==> src/rtl/stopwatch_ctrl.sv <==
`timescale 1ns/1ps
// stopwatch_ctrl
//   Stopwatch sequencer in front of the contadorN millisecond counter.
//   Converts one-cycle StartStop / Lap / Clear pulses into the counter's
//   Enable and Nreset, freezes a lap value on Display and stops the count
//   at MAX_COUNT. All state updates happen on the falling edge of NEclk.
//
// Ports
//   NEclk      in   clock (falling-edge active), 1 ms period
//   Reset      in   asynchronous, active-high; forces IDLE
//   StartStop  in   pulse: start/resume or pause
//   Lap        in   pulse: freeze / unfreeze Display
//   Clear      in   pulse: back to zero (paused or DONE only)
//   count      in   contadorN count value
//   CntEnable  out  contadorN Enable
//   CntNreset  out  contadorN Nreset (0 holds the counter at 0)
//   Display    out  value shown by count2watch
//   Running    out  counting (RUN, LAP_RUN)
//   LapActive  out  lap value frozen on Display (LAP_RUN, LAP_PAUSE)
//   Overflow   out  terminal count reached (DONE)
//
// state     | meaning
// ----------+------------------------------------------------
// IDLE      | counter held at zero, waiting for StartStop
// RUN       | counting, Display follows count
// PAUSE     | count frozen, Display follows count
// LAP_RUN   | counting, Display shows lap_reg
// LAP_PAUSE | count frozen, Display shows lap_reg
// DONE      | MAX_COUNT reached, counter stopped until Clear
module stopwatch_ctrl #(
    parameter int BITS      = 26,
    parameter int MAX_COUNT = 35999999
) (
    input  logic            NEclk,
    input  logic            Reset,
    input  logic            StartStop,
    input  logic            Lap,
    input  logic            Clear,
    input  logic [BITS-1:0] count,
    output logic            CntEnable,
    output logic            CntNreset,
    output logic [BITS-1:0] Display,
    output logic            Running,
    output logic            LapActive,
    output logic            Overflow
);

    typedef enum logic [2:0] {
        S_IDLE,
        S_RUN,
        S_PAUSE,
        S_LAP_RUN,
        S_LAP_PAUSE,
        S_DONE
    } state_t;

    // The counter is still enabled on the edge where it sits at MAX_COUNT-1,
    // so it lands exactly on MAX_COUNT as the controller enters DONE.
    localparam logic [BITS-1:0] TERM = BITS'(MAX_COUNT - 1);

    state_t          state, state_nx;
    logic [BITS-1:0] lap_reg, lap_nx;
    logic            at_term;

    assign at_term = (count == TERM);

    always_ff @(negedge NEclk or posedge Reset) begin
        if (Reset) begin
            state   <= S_IDLE;
            lap_reg <= '0;
        end else begin
            state   <= state_nx;
            lap_reg <= lap_nx;
        end
    end

    // Clear outranks StartStop, which outranks Lap. A Clear that the current
    // state ignores simply falls through to the lower-priority checks.
    always_comb begin
        state_nx = state;
        lap_nx   = lap_reg;
        case (state)
            S_IDLE: begin
                if (StartStop) state_nx = S_RUN;
            end
            S_RUN: begin
                if (at_term) begin
                    state_nx = S_DONE;
                end else if (StartStop) begin
                    state_nx = S_PAUSE;
                end else if (Lap) begin
                    state_nx = S_LAP_RUN;
                    lap_nx   = count;
                end
            end
            S_LAP_RUN: begin
                if (at_term)        state_nx = S_DONE;
                else if (StartStop) state_nx = S_LAP_PAUSE;
                else if (Lap)       state_nx = S_RUN;
            end
            S_PAUSE: begin
                if (Clear)          state_nx = S_IDLE;
                else if (StartStop) state_nx = S_RUN;
            end
            S_LAP_PAUSE: begin
                if (Clear)          state_nx = S_IDLE;
                else if (StartStop) state_nx = S_LAP_RUN;
                else if (Lap)       state_nx = S_PAUSE;
            end
            S_DONE: begin
                if (Clear) state_nx = S_IDLE;
            end
            default: state_nx = S_IDLE;
        endcase
        if (state_nx == S_IDLE) lap_nx = '0;
    end

    // Outputs decode the registered state only, so they move one edge after
    // the pulse that caused the transition.
    assign Running   = (state == S_RUN) || (state == S_LAP_RUN);
    assign LapActive = (state == S_LAP_RUN) || (state == S_LAP_PAUSE);
    assign Overflow  = (state == S_DONE);
    assign CntEnable = Running;
    // Nreset rises together with Enable when leaving IDLE, so the first
    // enabled edge counts from zero; it falls as soon as IDLE is entered.
    assign CntNreset = (state != S_IDLE);
    assign Display   = LapActive ? lap_reg : count;

endmodule

==> config.mk <==
export PLATFORM = ihp-sg13g2
export DESIGN_NAME = stopwatch_ctrl
export DESIGN_NICKNAME = d
export VERILOG_FILES = /design/src/rtl/stopwatch_ctrl.sv
export SDC_FILE = /design/constraint.sdc
export NUM_CORES = 1
export LEC_CHECK = 0
export ABC_AREA = 1
export BUFFER_PORTS_ARGS = -buffer_cell sg13g2_buf_4
export CAP_MARGIN = 20
export CORE_MARGIN = 20
export CORE_UTILIZATION = 58
export CTS_BUF_LIST = sg13g2_buf_8 sg13g2_buf_16
export CTS_CLUSTER_SIZE = 4
export DETAILED_ROUTE_END_ITERATION = 8
export GPL_ROUTABILITY_DRIVEN = 0
export HOLD_SLACK_MARGIN = 0.05
export PLACE_DENSITY = 0.87
export RECOVER_POWER = 50
export SLEW_MARGIN = 15
export SYNTH_ARGS = -nofsm -noshare
export SYNTH_HDL_FRONTEND = slang
export SYNTH_SLANG_ARGS = --single-unit
==> constraint.sdc <==
create_clock -name NEclk -period 2.45 [get_ports NEclk]
set_input_delay 0.1225 -clock NEclk [delete_from_list [all_inputs] [get_ports NEclk]]
set_output_delay 0.1225 -clock NEclk [all_outputs]
set_load 0.05 [all_outputs]
==> ihp-sg13g2_excerpts/config.mk <==
# Some lines of ihp-sg13g2/config.mk
# The design's config.mk overrides what is set with ?=.
export DONT_USE_CELLS += \
sg13g2_lgcp_1 \
sg13g2_sighold \
sg13g2_slgcp_1 \
sg13g2_dfrbp_2
export IO_PLACER_V ?= Metal2
export IO_PLACER_H ?= Metal3
export CORE_MARGIN ?= 17.5
export PLACE_DENSITY ?= 0.65
export MIN_ROUTING_LAYER    ?= Metal2
export MAX_ROUTING_LAYER    ?= Metal5
==> ihp-sg13g2_excerpts/tech.lef <==
# Some lines of ihp-sg13g2/lef/sg13g2_tech.lef
LAYER Metal1
  TYPE ROUTING ;
  DIRECTION HORIZONTAL ;
  PITCH 0.42 ;
  WIDTH 0.16 ;
END Metal1
LAYER Metal2
  TYPE ROUTING ;
  DIRECTION VERTICAL ;
  PITCH 0.48 ;
  WIDTH 0.20 ;
END Metal2
LAYER Metal3
  TYPE ROUTING ;
  DIRECTION HORIZONTAL ;
  PITCH 0.42 ;
  WIDTH 0.20 ;
END Metal3
LAYER Metal4
  TYPE ROUTING ;
  DIRECTION VERTICAL ;
  PITCH 0.48 ;
  WIDTH 0.20 ;
END Metal4
LAYER Metal5
  TYPE ROUTING ;
  DIRECTION HORIZONTAL ;
  PITCH 0.42 ;
  WIDTH 0.20 ;
END Metal5
# Some lines of ihp-sg13g2/lef/sg13g2_stdcell.lef
SITE CoreSite
  CLASS CORE ;
  SIZE 0.48 BY 3.78 ;
END CoreSite
==> ihp-sg13g2_excerpts/setRC.tcl <==
# Some lines of ihp-sg13g2/setRC.tcl
# kohm/um and pF/um, for estimates until the routed wires are extracted.
set_layer_rc -layer Metal2 -resistance 2.53519E-03 -capacitance 1.69121E-04
set_layer_rc -layer Metal3 -resistance 1.54329E-03 -capacitance 1.82832E-04
set_layer_rc -layer Metal4 -resistance 6.31424E-04 -capacitance 1.66454E-04
set_layer_rc -layer Metal5 -resistance 6.84051E-04 -capacitance 8.57431E-05
set_wire_rc -signal -resistance 2.07259E-03 -capacitance 1.73072E-04
set_wire_rc -clock -resistance 2.48603E-03 -capacitance 1.44812E-04
==> ihp-sg13g2_excerpts/cells.lib <==
/* An excerpt, not the whole library; the values are those that the flow read. It holds, for a
   selection of cell families, the type with the most instances after synthesis (run 1). The tables
   are samples, cut to their first index points. Other cells, attributes and tables are omitted. */
/* ihp-sg13g2/lib/sg13g2_stdcell_typ_1p20V_25C.lib */
library (sg13g2_stdcell_typ_1p20V_25C) {
  delay_model : table_lookup;
  capacitive_load_unit (1,pf);
  leakage_power_unit : "1pW";
  time_unit : "1ns";
  voltage_unit : "1V";
  input_threshold_pct_fall : 50;
  input_threshold_pct_rise : 50;
  nom_temperature : 25;
  nom_voltage : 1.2;
  output_threshold_pct_fall : 50;
  output_threshold_pct_rise : 50;
  slew_lower_threshold_pct_fall : 20;
  slew_lower_threshold_pct_rise : 20;
  slew_upper_threshold_pct_fall : 80;
  slew_upper_threshold_pct_rise : 80;
  operating_conditions (sg13g2_stdcell_typ_1p20V_25C) {
    process : 1;
    temperature : 25;
    voltage : 1.2;
  }
  power_lut_template (POWER_7x7ds1) {
    variable_1 : input_transition_time;
    variable_2 : total_output_net_capacitance;
  }
  power_lut_template (passive_POWER_7x1ds1) {
    variable_1 : input_transition_time;
  }
  cell (sg13g2_dfrbpq_1) {
    area : 48.9888;
    cell_leakage_power : 510.516;
    pin (Q) {
      direction : "output";
      function : "IQ";
    }
    pin (CLK) {
      direction : "input";
      capacitance : 0.00276968;
      internal_power () {
        rise_power (passive_POWER_7x1ds1) {
          index_1 ("0.0186, 0.0966, 0.174");
          values ( \
            "0.0110468, 0.0106605, 0.0106869" \
          );
        }
      }
    }
    pin (D) {
      direction : "input";
      capacitance : 0.00141962;
    }
    pin (RESET_B) {
      direction : "input";
      capacitance : 0.00508666;
    }
    ff (IQ,IQN) {
      clear : "RESET_B'";
      clocked_on : "CLK";
      next_state : "D";
    }
  }
  cell (sg13g2_inv_1) {
    area : 5.4432;
    cell_leakage_power : 63.0032;
    pin (Y) {
      direction : "output";
      function : "!(A)";
    }
    pin (A) {
      direction : "input";
      capacitance : 0.00286745;
    }
  }
  cell (sg13g2_nand2_1) {
    area : 7.2576;
    cell_leakage_power : 81.2456;
    pin (Y) {
      direction : "output";
      function : "!(A*B)";
    }
    pin (A) {
      direction : "input";
      capacitance : 0.00288593;
    }
    pin (B) {
      direction : "input";
      capacitance : 0.00297812;
    }
  }
  cell (sg13g2_nor2b_2) {
    area : 12.7008;
    cell_leakage_power : 219.031;
    pin (Y) {
      direction : "output";
      function : "!(A+!B_N)";
    }
    pin (A) {
      direction : "input";
      capacitance : 0.00567165;
    }
    pin (B_N) {
      direction : "input";
      capacitance : 0.00268047;
    }
  }
  cell (sg13g2_o21ai_1) {
    area : 9.072;
    cell_leakage_power : 126.64;
    pin (Y) {
      direction : "output";
      function : "!((A1+A2)*B1)";
      internal_power () {
        related_pin : "B1";
        rise_power (POWER_7x7ds1) {
          index_1 ("0.0186, 0.0966");
          index_2 ("0.001, 0.0234");
          values ( \
            "0.00172614, 0.00224959", \
            "0.00156982, 0.00200902" \
          );
        }
      }
    }
    pin (A1) {
      direction : "input";
      capacitance : 0.00337155;
    }
    pin (A2) {
      direction : "input";
      capacitance : 0.0033406;
    }
    pin (B1) {
      direction : "input";
      capacitance : 0.00320963;
    }
  }
}
Word level (Yosys, flattened, before mapping) --
Cells that the tools add are included.
Storage, ports and cells: input bits 31, word-level logic and storage cells 37, bits in registers 29, output and inout port bits 31
Operators by class: muxes and demuxes 19, reduce and logical (&&, ||, !) cells 8, equal/unequal tests 8
Operators with widths (number):
- $mux W26 | 6
- $mux W3 | 12
- $eq A26 B26 Y1 const B | 1
- $pmux W3 S6 | 1
- $eq A3 B2 Y1 const B | 2
- $eq A3 B3 Y1 const B | 2
- $logic_not A3 Y1 | 2
- $ne A2 B1 Y1 const B | 2
- $reduce_and A4 Y1 | 1
- $reduce_bool A2 Y1 | 2
- $eq A3 B1 Y1 const B | 1
- $reduce_bool A3 Y1 | 1
- $logic_or A1 B1 Y1 | 2

Depth between registers and ports, before layout --
Gate-level depths: netlist (run 1).
depth in word-level cells 7, depth in mapped cells 13, mapped depth without buffers 12

Use of the excerpt's cells after synthesis (run 1) --
Instances and area:
- nand2_1 | number 53, total area 384.7 µm²
- o21ai_1 | number 52, total area 471.7 µm²
- dfrbpq_1 | number 29, total area 1420.7 µm²
- inv_1 | number 21, total area 114.3 µm²
- nor2b_2 | number 20, total area 254.0 µm²
- types not in the excerpt (16) | number 93, total area 958.0 µm²
- total | number 268, total area 3603.4 µm²

==> flow_results.org, run 1 <==
** Run status
- Status :: finished, violations left
- The checks that failed: setup timing.

** Die
- Die Span Y :: 118.8 um
- Initial core utilization :: 0.6092
- The die is 118.8 um wide.
- The floorplan step defined a core boundary enclosing 0.005915 sq mm.
- Ports :: 62
- Number of core rows :: 20
- DIE AREA :: 0.01412 sq mm
- Tap cells :: 0

** Synthesis
- Simple-gate area share of the yosys netlist :: 0.3520
- Most area-hungry cell type in the Yosys netlist :: dfrbpq_1
- The share of the Yosys chip area taken by registers is 0.3943.
- XOR/XNOR Fraction of Synth Area :: 0
- Dominant combinational cell family by area after synthesis :: simple AND/OR/NAND/NOR gates
- Primary FF master, synth :: dfrbpq_1
- Area fraction in compound gates after synthesis :: 0.1339
- For this run, the number of Yosys warnings is 1.
- Proportion of synthesized area in mux cells :: 0
- Number of nets in the synthesized netlist :: 299
- Top cells by area, synth :: dfrbpq_1 39%, o21ai_1 13%, nand2_1 11%, nand2_2 7.6%, nor2b_2 7.0%
- Fraction of synthesized cell area taken by the top area cell type :: 0.3943
- Synthesized area :: 0.003603 sq mm
- In the synthesized netlist, the number of instances is 268.
- Count of unique library cells instantiated by Yosys :: 21
- A synthesized cell averages 13.45 sq um.
- Flip-flop and latch count after synthesis :: 29

** Setup path
- Number of cells on the worst reg-to-reg path :: 14
- By instance count, the cell type seen most on the critical path is inv_2.
- Startpoint of the most critical register-to-register path :: state[0]$_DFF_NP0_
- For flop-to-flop paths, the worst setup slack is 0.78 ns.
- In this run the worst path has a maximum fanout of 7.
- Critical setup path kind :: flip-flop to primary output
- The cell family contributing the most delay on the critical path is buffers and inverters.
- The number of buffers and inverters on the critical path is 6.
- The worst register-to-register path ends at lap_reg[11]$_DFFE_NP0P_.
- STA classifies the critical path startpoint as a flip-flop.
- Worst path max stage delay :: 0.20 ns
- The worst setup path is captured at a primary output.
- Critical Path, Cell by Cell :: inv_2 -> nor2_2 -> inv_2 -> nor2_2 -> inv_2 -> nand2_2 -> buf_8 -> buf_8 -> nand2_1 -> o21ai_1 -> buf_4
- Worst endpoint required time :: 2.33 ns
- CP max-delay cell :: dfrbpq_1
- For the worst setup path, the data arrival time is 2.55 ns.

** Finish
- Counting the fill cells in the layout gives 89.
- Count of antenna diodes in the layout :: 0
- Total area of multi-input combinational cells :: 0.001831 sq mm
- Area growth from synthesis to layout :: 57.70%
- In the final design database the tool counted 454 nets.
- Fraction of layout instances using a drive strength above 1 :: 0.4410
- Across the whole layout, storage elements account for 0.001422 sq mm.
- The count of cells in the finished layout, fillers not included, comes to 424.
- The register with the most flip-flops in the layout has 26 of them.

** STA
- Number of max-fanout violations in the final report :: 0
- Setup repair after global routing could not meet its margin everywhere.
- At the pin with the least slew margin, the transition time is 0.2511 ns.
- Final setup violation count :: 53
- Max-slew headroom at the worst pin :: 0.8999
- Count of final max-slew check failures :: 0
- Clock Skews :: 0.02408 ns
- The final count of hold timing violations was 0.
- Setup slack on the critical path of the routed design comes to -0.2216 ns.
- Final-layout worst hold slack :: 0.3914 ns

** Placement
- The count of buffers added on input and output ports is 61.
- Detailed placement HPWL :: 6675 um
- Total placed cells including tap cells :: 368

** Power
- The share of total power dissipated in sequential elements is 0.293.
- The worst-case IR drop observed on VDD is 10.35 mV.
- P_int :: 1981 uW
- Of the total power, combinational logic draws 0.527.
- Leak :: 0.09384 uW
- Part of the total power dissipated in the clock network :: 0.180
- Pwr/cell area :: 589.7 mW/mm^2
- Net switching component of the power :: 1370 uW
- Of the total power, the share spent switching nets is 0.4088.

** Routing
- Residual antenna-violating net count after detailed routing :: 0
- For this block, the routed nets add up to 14880 um of wire.
- WL per Instance :: 35.10 um
- Detailed routing inserted a total of 2929 vias.
- In the routed layout, each cell is associated on average with a via count of 6.908.
- After detailed routing, the number of remaining DRC violations is 0.
- DR pass1 iterations :: 4
- Violation count after the first detailed-routing iteration :: 292

** Clock tree
- Number of H-tree levels :: 3
- CTS saw 29 sinks.
- Clock transition at the registers of the reported paths :: 0.03 ns
- Worst-skew pair later-pin latency :: 0.23 ns
- TritonCTS clock tree :: built
- Counting the buffers created by CTS gives 9.
- The clock passes through at most 2 buffers.
- Clock root buffer :: buf_8

** GRT
- Via count of the first global-routing pass :: 2471
- Largest net degree at the start of global routing :: 9
- Tot GR Track Use :: 0.1171
- The total overflow left after global routing is 0.
- The number of antenna violations at the first check in global routing was 0.
- Global-route wire length before repair :: 17580 um

** Worst hold path
- The path with the worst hold slack has its endpoint at lap_reg[7]$_DFFE_NP0P_.
- Hold path cells :: 3
- The worst hold path belongs to the class flip-flop to flip-flop.
- In this run the most critical hold path is launched from lap_reg[7]$_DFFE_NP0P_.

** Run
- Max-cap viol count :: 0
kinds of logic (layout without fill, tap and decap cells):
family                 count (synthesis)  in the layout
DFF                                   29             29
and+or+nand+nor                      136            136
buffers and inverters                 50            206
AOI/OAI and AO/OA                     53             53
metal layers:
| metal | wire [um] | vias to the layer above | global-route usage |
|---|---|---|---|
| Metal3 | 5014 | 382 | 0.1369 |
| Metal4 | 3369 | 9 | 0.03135 |
| Metal5 | 62 | - | 0 |
| Metal1 | - | 1176 | - |
| Metal2 | 6436 | 1362 | 0.3305 |
power by group through the flow:
stage,clock network (uW),logic [uW],registers [uW]
floorplan,52.2,980,937
global placement,52.2,1300,949
detailed placement,52.2,1320,955
CTS,547,1490,954
global route,633,1830,986
finish,603,1770,983
placed cells by master (no fill, tap or decap):
cell | synthesis | final
buf_8 | 3 | 26
inv_4 | 10 | 10
nor2b_1 | 8 | 6
inv_1 | 21 | 50
nor2_2 | 9 | 9
nand2_1 | 53 | 33
nor2_1 | 7 | 7
dfrbpq_1 | 29 | 28
dfrbpq_2 | 0 | 1
a22oi_1 | 1 | 1
nand2b_1 | 2 | 2
nand4_1 | 2 | 2
buf_2 | 8 | 4
nand3_1 | 7 | 7
dlygate4sd2_1 | 0 | 1
nand2b_2 | 1 | 1
nand2_2 | 25 | 45
nor3_1 | 2 | 2
buf_4 | 1 | 60
nor2b_2 | 20 | 22
buf_1 | 3 | 46
buf_16 | 0 | 3
inv_2 | 4 | 6
o21ai_1 | 52 | 52
cell type report:
class	count	share of cell area
clock buffers	9	0.03736
repair buffers	131	0.3155
multi-input cells	189	0.3222
inverters	34	0.04406
clock inverters	32	0.03065
flip-flops and latches	29	0.2503
worst reg2reg max path: stages, from the launching register on:
cell and delay, ns:
dfrbpq_1 0.20, inv_2 0.06, buf_1 0.08, buf_1 0.07, buf_1 0.06, buf_1 0.09
nand3_1 0.09, buf_1 0.09, nor2b_1 0.10, nand2_1 0.07, nand2_1 0.06, nand4_1 0.14
nor2_2 0.19, buf_4 0.20, nor2b_2 0.05
metrics by stage:
step                      setup WS, ns  power (uW)    util  TNS, ns  instance area [sq um]
after floorplan              -0.005915        1969       -  -0.1183                   3705
after global placement        -0.04669        2297  0.8187  -0.5820                   4843
after detailed placement       -0.1156        2328  0.8187   -1.430                   4843
after CTS                     -0.05798        2994  0.9233  -0.6325                   5461
after global routing           -0.3135        3449  0.9607   -10.26                   5683
final                          -0.2216        3351  0.9607   -6.212                   5683
repair_timing:
item / in CTS / in global routing
setup buffers: 11 / 9
pin swaps: 3 / 8
hold buffers: 0 / 0
endpoints found under the setup margin: 25 / 45
gates resized for setup: 25 / 28
worst max path at each step:
stage                        from                      end  slack [ns]  depth (start not counted)
2_1_floorplan  state[0]$_DFF_NP0_              Display[10]      -0.006                         10
3_3_place_gp             count[6]  lap_reg[18]$_DFFE_NP0P_       -0.05                         13
3_5_place_dp             count[3]   lap_reg[6]$_DFFE_NP0P_       -0.12                         13
4_1_cts        state[0]$_DFF_NP0_               Display[9]       -0.06                         11
5_1_grt        state[0]$_DFF_NP0_               Display[0]       -0.31                         11
6_report       state[0]$_DFF_NP0_               Display[0]       -0.22                         11
synth_stat cells, types with 3 or more instances:
cell type / instances
inv_4: 10
nor2_1: 7
nand2_1: 53
buf_1: 3
o21ai_1: 52
inv_1: 21
nand2_2: 25
nor2b_2: 20
inv_2: 4
dfrbpq_1: 29
nor2b_1: 8
buf_8: 3
nand3_1: 7
nor2_2: 9
buf_2: 8
(Power assumes the default switching activity.)
==> inputs of run 2 (changes only) <==
- REMOVE_ABC_BUFFERS: default -> 1
==> run 2 against run 1 <==
Against the previous run: the flow still finishes with violations (setup timing); wire length is 2.0% lower; sequential power rose by 0.8%; first-iteration DRC count increased by 15%; clock-buffer cell count is the same; hold slack improved by 0.018 ns; via count fell by 4.8%; highest routed layer unchanged.
==> flow_results.org, run 2 (synthesis results as in run 1) <==
** Placement
- Port Buffer Count :: 61 (unchanged)
- Detailed placement HPWL :: 5952 um (-11%)

** Die
- Number of core rows :: 20 (unchanged)
- The tap cell count came to 0 (unchanged).
- The top-level port count came to 62 (unchanged).
- The initial core utilization came to 0.6092 (unchanged).
- The floorplan die area came to 0.01412 sq mm (unchanged).
- Horizontal extent of the die :: 118.8 um (unchanged)
- Core area :: 0.005915 sq mm (unchanged)
- Die Span Y :: 118.8 um (unchanged)

** Setup path
- Dominant delay contributor by cell family on the critical path :: buffers and inverters
- CP startpoint kind :: flip-flop
- Kind of end point of the critical path :: primary output
- Critical setup path kind :: flip-flop to primary output
- The critical path goes through inv_4 -> nor2_2 -> inv_2 -> nor2_2 -> inv_2 -> nand2_2 -> buf_8 -> buf_16 -> nand2_2 -> o21ai_1 -> buf_4.
- The top fanout value on the critical path came to 6 (-1).
- Worst path bufs/invs :: 6 (unchanged)
- The required time reported for the critical path endpoint is 2.33 ns (about the same).
- The worst endpoint data arrival time was 2.53 ns (-0.02 ns).
- The slowest stage of the critical path is the dfrbpq_2 cell.
- Worst path max stage delay :: 0.21 ns (about the same)

** Routing
- The number of DRC markers after the initial detailed-route iteration came to 336 (+15%).
- Total wire length after detailed routing :: 14590 um (-2.0%)
- The detailed-route via count was 2788 (-4.8%).
- The average wire length per cell after detail routing came to 35.42 um (+0.90%).
- Wire length on Metal4 :: 2796 um (-17%)
- Routed via count divided by cell count :: 6.767 (-2.0%)
- The Metal2 wire length came to 6693 um (+4.0%).
- The final antenna-violating net count was 0 (unchanged).
- Number of design rule violations left after detail routing :: 0 (unchanged)
- The Metal3 wirelength from detailed routing came to 5094 um (+1.6%).
- The iteration count of the initial detailed-routing pass is 5 (+1).

** Finish
- Commonest non-fill, non-tap cell in the layout :: buf_4
- The footprint of the flip-flops and latches was 0.001426 sq mm (+0.26%).
- Number of nets in the layout :: 442 (-2.6%)
- The multi-input logic area came to 0.001856 sq mm (+1.4%).
- Fraction of layout instances using a drive strength above 1 :: 0.4806 (+0.03954)
- The library cells used most frequently in the layout, excluding fill and tap cells, are 59 x buf_4, 53 x nand2_2, 52 x o21ai_1.
- The utilization after layout was 0.9733 (+0.01258).
- The fill cell instance count of the final layout came to 65 (-27%).
- The area growth from synthesis to layout is 59.77%.
- Count of antenna diodes in the layout :: 0 (unchanged)
- The flip-flop count of the largest register, all copies and words added was 26 (unchanged).

** STA
- Final setup violation count :: 41 (-23%)
- Actual slew at the worst max-slew pin :: 0.2530 ns (+0.001983 ns)
- The max-fanout violation count is 0 (unchanged).
- Final-layout worst hold slack :: 0.4094 ns (+0.01799 ns)
- The final worst slack was -0.1995 ns (+0.02202 ns).
- Setup repair after global routing missed its margin :: yes
- The worst max-slew margin expressed relative to the limit was 0.8991 (about the same).
- The number of max-slew violations in the final report came to 0 (unchanged).
- Clock Skews :: 0.02556 ns (+0.001478 ns)
- Final-layout setup total negative slack :: -4.548 ns (+1.664 ns)
- The final count of hold timing violations came to 0 (unchanged).

** Clock tree
- Number of H-tree levels :: 3 (unchanged)
- The deepest clock path buffer count was 2 (unchanged).
- The clock sink count is 29 (unchanged).
- The clock transition at the registers of the reported paths was 0.05 ns (+0.02 ns).
- Clock root buffer :: buf_8
- Worst-skew pair later-pin latency :: 0.23 ns (about the same)
- Number of buffers added by the clock tree synthesis step :: 9 (unchanged)
- The count of hold buffers inserted by post-cts repair came to 0 (unchanged).
- TritonCTS clock tree :: built

** GRT
- Peak-usage layer in the global routing report :: Metal2
- The total routing resource utilization after global routing came to 0.1214 (+0.004319).
- Global-route wire length before repair :: 18350 um (+4.4%)
- The remaining global-route overflow was 0 (unchanged).
- Antenna violations before repair :: 0 (unchanged)
- Metal4 Track Usage GR :: 0.02828 (-0.003066)
- The maximum number of pins on one net before global-route repair came to 9 (unchanged).
- The number of global-route vias before repair is 2530 (+2.4%).
- The Metal3 track utilization from global routing came to 0.1456 (+0.008669).
- Metal2 Usage GRT :: 0.3421 (+0.01158)

** Run
- Max-cap viol count :: 0 (unchanged)

** Power
- Part of the total power dissipated in the clock network :: 0.173 (-0.007)
- Net switching component of the power :: 1432 uW (+4.6%)
- The power share of the sequential group is 0.279 (-0.014).
- P_int :: 2121 uW (+7.1%)
- Pwr/cell area :: 617.3 mW/mm^2 (+4.7%)
- The switching share of total power is 0.4031 (-0.005762).
- Worst-case vdd ir drop :: 6.494 mV (-37%)
- The static leakage is 0.09697 uW (+3.3%).
- Combinational Power Share :: 0.548 (+0.021)

** Run status
- The checks that failed: setup timing.
- Status :: finished, violations left

** Worst hold path
- The worst hold path belongs to the class flip-flop to flip-flop.
## run 2: worst paths after layout
check,startpoint,to,slack [ns],depth (start not counted)
setup / recovery,state[0]$_DFF_NP0_,Display[12],-0.20,11
hold / removal,lap_reg[4]$_DFFE_NP0P_,lap_reg[4]$_DFFE_NP0P_,0.41,3
setup reg to reg,state[0]$_DFF_NP0_,lap_reg[21]$_DFFE_NP0P_,0.15,30
hold reg to reg,lap_reg[4]$_DFFE_NP0P_,lap_reg[4]$_DFFE_NP0P_,0.41,3
max in group asynchronous,Reset,lap_reg[3]$_DFFE_NP0P_,0.55,3
min in group asynchronous,Reset,lap_reg[10]$_DFFE_NP0P_,1.56,2
## run 2: timing repair
action / CTS / global route
setup buffers: 28 / 9
resized for setup: 52 / 23
endpoints found under the setup margin: 27 / 54
pin swaps: 2 / 5
## run 2: layout make-up
cell class / instances / area share
multi-input combinational: 189 / 0.3224
inverter: 34 / 0.04412
clock buffer: 9 / 0.03687
timing repair buffer: 119 / 0.3186
sequential: 29 / 0.2477
clock inverter: 32 / 0.03026
## run 2: worst min-delay path, cell delays in order (launching register included)
cell and delay (ns):
dfrbpq_1 0.20, nand2_1 0.05, o21ai_1 0.05, nor2b_2 0.08
## run 2: power groups by stage
stage	clock, uW	sequential (uW)	combinational [uW]
detailed placement	52.2	954	1290
floorplan	52.2	935	806
global placement	52.2	950	1270
finish	615	991	1950
global route	650	994	2010
CTS	541	969	1600
## run 2: per-stage QoR
| step | instance area [sq um] | total power (uW) | setup WS [ns] | instances |
|---|---|---|---|---|
| 6_report | 5757 | 3554 | -0.1995 | 412 |
| 5_1_grt | 5757 | 3654 | -0.2288 | 412 |
| 4_1_cts | 5563 | 3107 | -0.04614 | 411 |
| 3_5_place_dp | 4648 | 2293 | -0.03236 | 343 |
| 3_3_place_gp | 4648 | 2270 | 0.02470 | 343 |
| 2_1_floorplan | 3424 | 1794 | -1.145 | 253 |
## run 2: layer usage
layer	up-vias	part of all wire
Metal4	4	0.19
Metal3	328	0.35
Metal5	-	0.00041
Metal2	1312	0.46
Metal1	1144	-
==> inputs of run 3 (changes only) <==
- BUFFER_PORTS_ARGS: -buffer_cell sg13g2_buf_4 -> -buffer_cell sg13g2_buf_1
- CAP_MARGIN: 20 -> 30
==> run 3 against run 2 <==
Against the previous run: the flow still finishes with violations (setup timing); combinational power down 3%; sequential power down 0.9%; sequential share of layout area up 1.1 points; first-iteration DRC count down 26%; utilization down 4.1 points; clock skew down 0.011 ns; largest power group unchanged; highest routed layer unchanged.
==> flow_results.org, run 3 (synthesis results as in run 1) <==
** Run status
- The flow ran to the end, but the final reports show violations.
- The checks that failed: setup timing.

** Power
- Relative contribution of sequential cells to total power :: 0.285 (+0.006)
- Part of the total power dissipated in the clock network :: 0.169 (-0.004)
- Leak :: 0.1002 uW (+3.3%)
- The power density over the cells came to 625.8 mW/mm^2 (+1.4%).
- Switching Share :: 0.3882 (-0.01482)
- The net switching component of the power is 1340 uW (-6.4%).
- The combinational fraction of design power came to 0.546 (-0.002).
- Worst-case vdd ir drop :: 5.367 mV (-17%)
- P_int :: 2112 uW (-0.47%)

** Clock tree
- Max clock buf depth :: 2 (unchanged)
- Number of H-tree levels :: 3 (unchanged)
- The clock network latency to the later pin of the worst-skew pair was 0.22 ns (about the same).
- TritonCTS clock tree :: built
- Number of buffers added by the clock tree synthesis step :: 9 (unchanged)
- The count of hold buffers inserted by post-cts repair came to 0 (unchanged).
- The clock transition at the registers of the reported paths was 0.04 ns (about the same).
- The tree is rooted in a buf_8.
- Clock net sink count :: 29 (unchanged)

** STA
- The worst max-slew margin expressed relative to the limit was 0.9064 (+0.007348).
- Final-layout worst hold slack :: 0.3885 ns (-0.02094 ns)
- Final critical-path setup slack :: -0.1571 ns (+0.04244 ns)
- The pin slew with the least headroom to its limit was 0.2346 ns (-0.01842 ns).
- Clock Skews :: 0.01435 ns (-0.01121 ns)
- Final setup violation count :: 48 (+17%)
- The number of max-slew violations in the final report was 0 (unchanged).
- Number of max-fanout violations in the final report :: 0 (unchanged)
- The final count of hold timing violations came to 0 (unchanged).
- Setup repair after global routing could not meet its margin everywhere.

** GRT
- Antenna violations before repair :: 0 (unchanged)
- Tot GR Track Use :: 0.1043 (-0.01706)
- Via count of the first global-routing pass :: 2337 (-7.6%)
- Total congestion overflow after global routing :: 0 (unchanged)
- Global-route wire length before repair :: 16190 um (-12%)
- The maximum number of pins on one net before global-route repair is 9 (unchanged).

** Worst hold path
- The cell depth of the worst min-delay path was 3 (unchanged).
- The path with the worst hold slack has its endpoint at lap_reg[7]$_DFFE_NP0P_.
- Worst hold start :: lap_reg[7]$_DFFE_NP0P_
- Hold Path Class :: flip-flop to flip-flop

** Setup path
- The setup path with the least slack is of type primary input to flip-flop.
- The top fanout value on the critical path is 8 (+2).
- Startpoint of the most critical register-to-register path :: state[0]$_DFF_NP0_
- STA classifies the critical path startpoint as a primary input.
- Data arrival time of the critical path :: 1.48 ns (-1.05 ns)
- Register-to-register setup slack :: 0.98 ns (+0.83 ns)
- Endpoint of the most critical register-to-register path :: lap_reg[7]$_DFFE_NP0P_
- Kind of end point of the critical path :: flip-flop
- Worst endpoint required time :: 1.32 ns (-1.01 ns)
- The worst reg-to-reg path cell count was 13 (-57%).

** Die
- The chip height was 118.8 um (unchanged).
- Core area :: 0.005915 sq mm (unchanged)
- The top-level port count came to 62 (unchanged).
- The tap cell count is 0 (unchanged).
- Number of core rows :: 20 (unchanged)
- The floorplan die width came to 118.8 um (unchanged).
- DIE AREA :: 0.01412 sq mm (unchanged)
- The initial core utilization is 0.6092 (unchanged).

** Finish
- The net count of the finished layout was 426 (-3.6%).
- Fraction of layout instances using a drive strength above 1 :: 0.3914 (-0.08917)
- Count of antenna diodes in the layout :: 0 (unchanged)
- The library cells used most frequently in the layout, excluding fill and tap cells, are 52 x o21ai_1, 52 x buf_8, 52 x buf_1.
- The utilization after layout is 0.9325 (-0.04080).
- The flip-flop count of the largest register, all copies and words added came to 26 (unchanged).
- Area growth from synthesis to layout :: 53.07%

** Placement
- Detailed placement HPWL :: 6175 um (+3.7%)
- Worst setup slack after placement :: -0.01487 ns (+0.01749 ns)
- The number of port buffers was 61 (unchanged).

** Run
- The count of maximum capacitance violations is 0 (unchanged).

** Routing
- The remaining routing DRC violations is 0 (unchanged).
- Routed via count divided by cell count :: 6.581 (-2.8%)
- The number of DRC markers after the initial detailed-route iteration came to 247 (-26%).
- The average wire length per cell after detail routing came to 31.57 um (-11%).
- The detailed-route via count was 2606 (-6.5%).
- DR pass1 iterations :: 5 (unchanged)
- Total wire length after detailed routing :: 12500 um (-14%)
- The final antenna-violating net count was 0 (unchanged).
## run 3: routing by layer
metal / wire length [um] / vias up / GRT usage
Metal1: - / 1114 / -
Metal3: 4702 / 255 / 0.1390
Metal5: 45 / - / 0
Metal2: 5798 / 1231 / 0.2862
Metal4: 1956 / 6 / 0.01363
## run 3: area by class of cell
type / count / area (sq um)
Multi-Input combinational cell: 189 / 1831
Timing Repair Buffer: 103 / 1620
Sequential cell: 29 / 1424
Fill cell: 129 / 399.2
Inverter: 34 / 254.0
Clock buffer: 9 / 212.3
Clock inverter: 32 / 174.2
## run 3: repair_timing
item                       in CTS  in global routing
setup endpoints to repair      27                 28
resized for setup              36                 12
pin swaps                       4                  5
setup buffers                   9                  4
## run 3: worst max path at each step
stage	cells after the start	start	endpoint	slack, ns
after detailed placement	12	count[6]	lap_reg[18]$_DFFE_NP0P_	-0.01
after global routing	9	state[0]$_DFF_NP0_	Display[8]	-0.23
after CTS	11	state[0]$_DFF_NP0_	Display[18]	-0.04
after floorplan	6	state[2]$_DFF_NP0_	Display[0]	-1.15
final	13	count[11]	lap_reg[5]$_DFFE_NP0P_	-0.16
after global placement	12	count[6]	lap_reg[25]$_DFFE_NP0P_	0.03
## run 3: per-stage QoR
step | setup TNS (ns) | power (uW) | std cells | cell area (sq um)
after floorplan | -50.68 | 1794 | 253 | 3424
after global placement | 0 | 2491 | 343 | 4752
after detailed placement | -0.05154 | 2526 | 343 | 4752
after CTS | -0.5622 | 3233 | 392 | 5423
after global routing | -7.040 | 3562 | 396 | 5516
final | -3.279 | 3452 | 396 | 5516
## run 3: worst max-delay path: stages
cell	delay (ns)
buf_1	0.07
inv_4	0.04
nand2_2	0.05
nor2_1	0.11
nand2_2	0.08
nor2_1	0.18
nand2_2	0.12
nand3_1	0.12
buf_8	0.12
buf_2	0.10
nand2_1	0.10
o21ai_1	0.11
nor2b_1	0.15
## run 3: power groups by stage
stage | Combinational [uW] | Sequential, uW | Clock (uW)
global placement | 1490 | 947 | 52.2
global route | 1960 | 988 | 618
finish | 1890 | 982 | 583
floorplan | 806 | 935 | 52.2
CTS | 1730 | 964 | 543
detailed placement | 1520 | 954 | 52.2
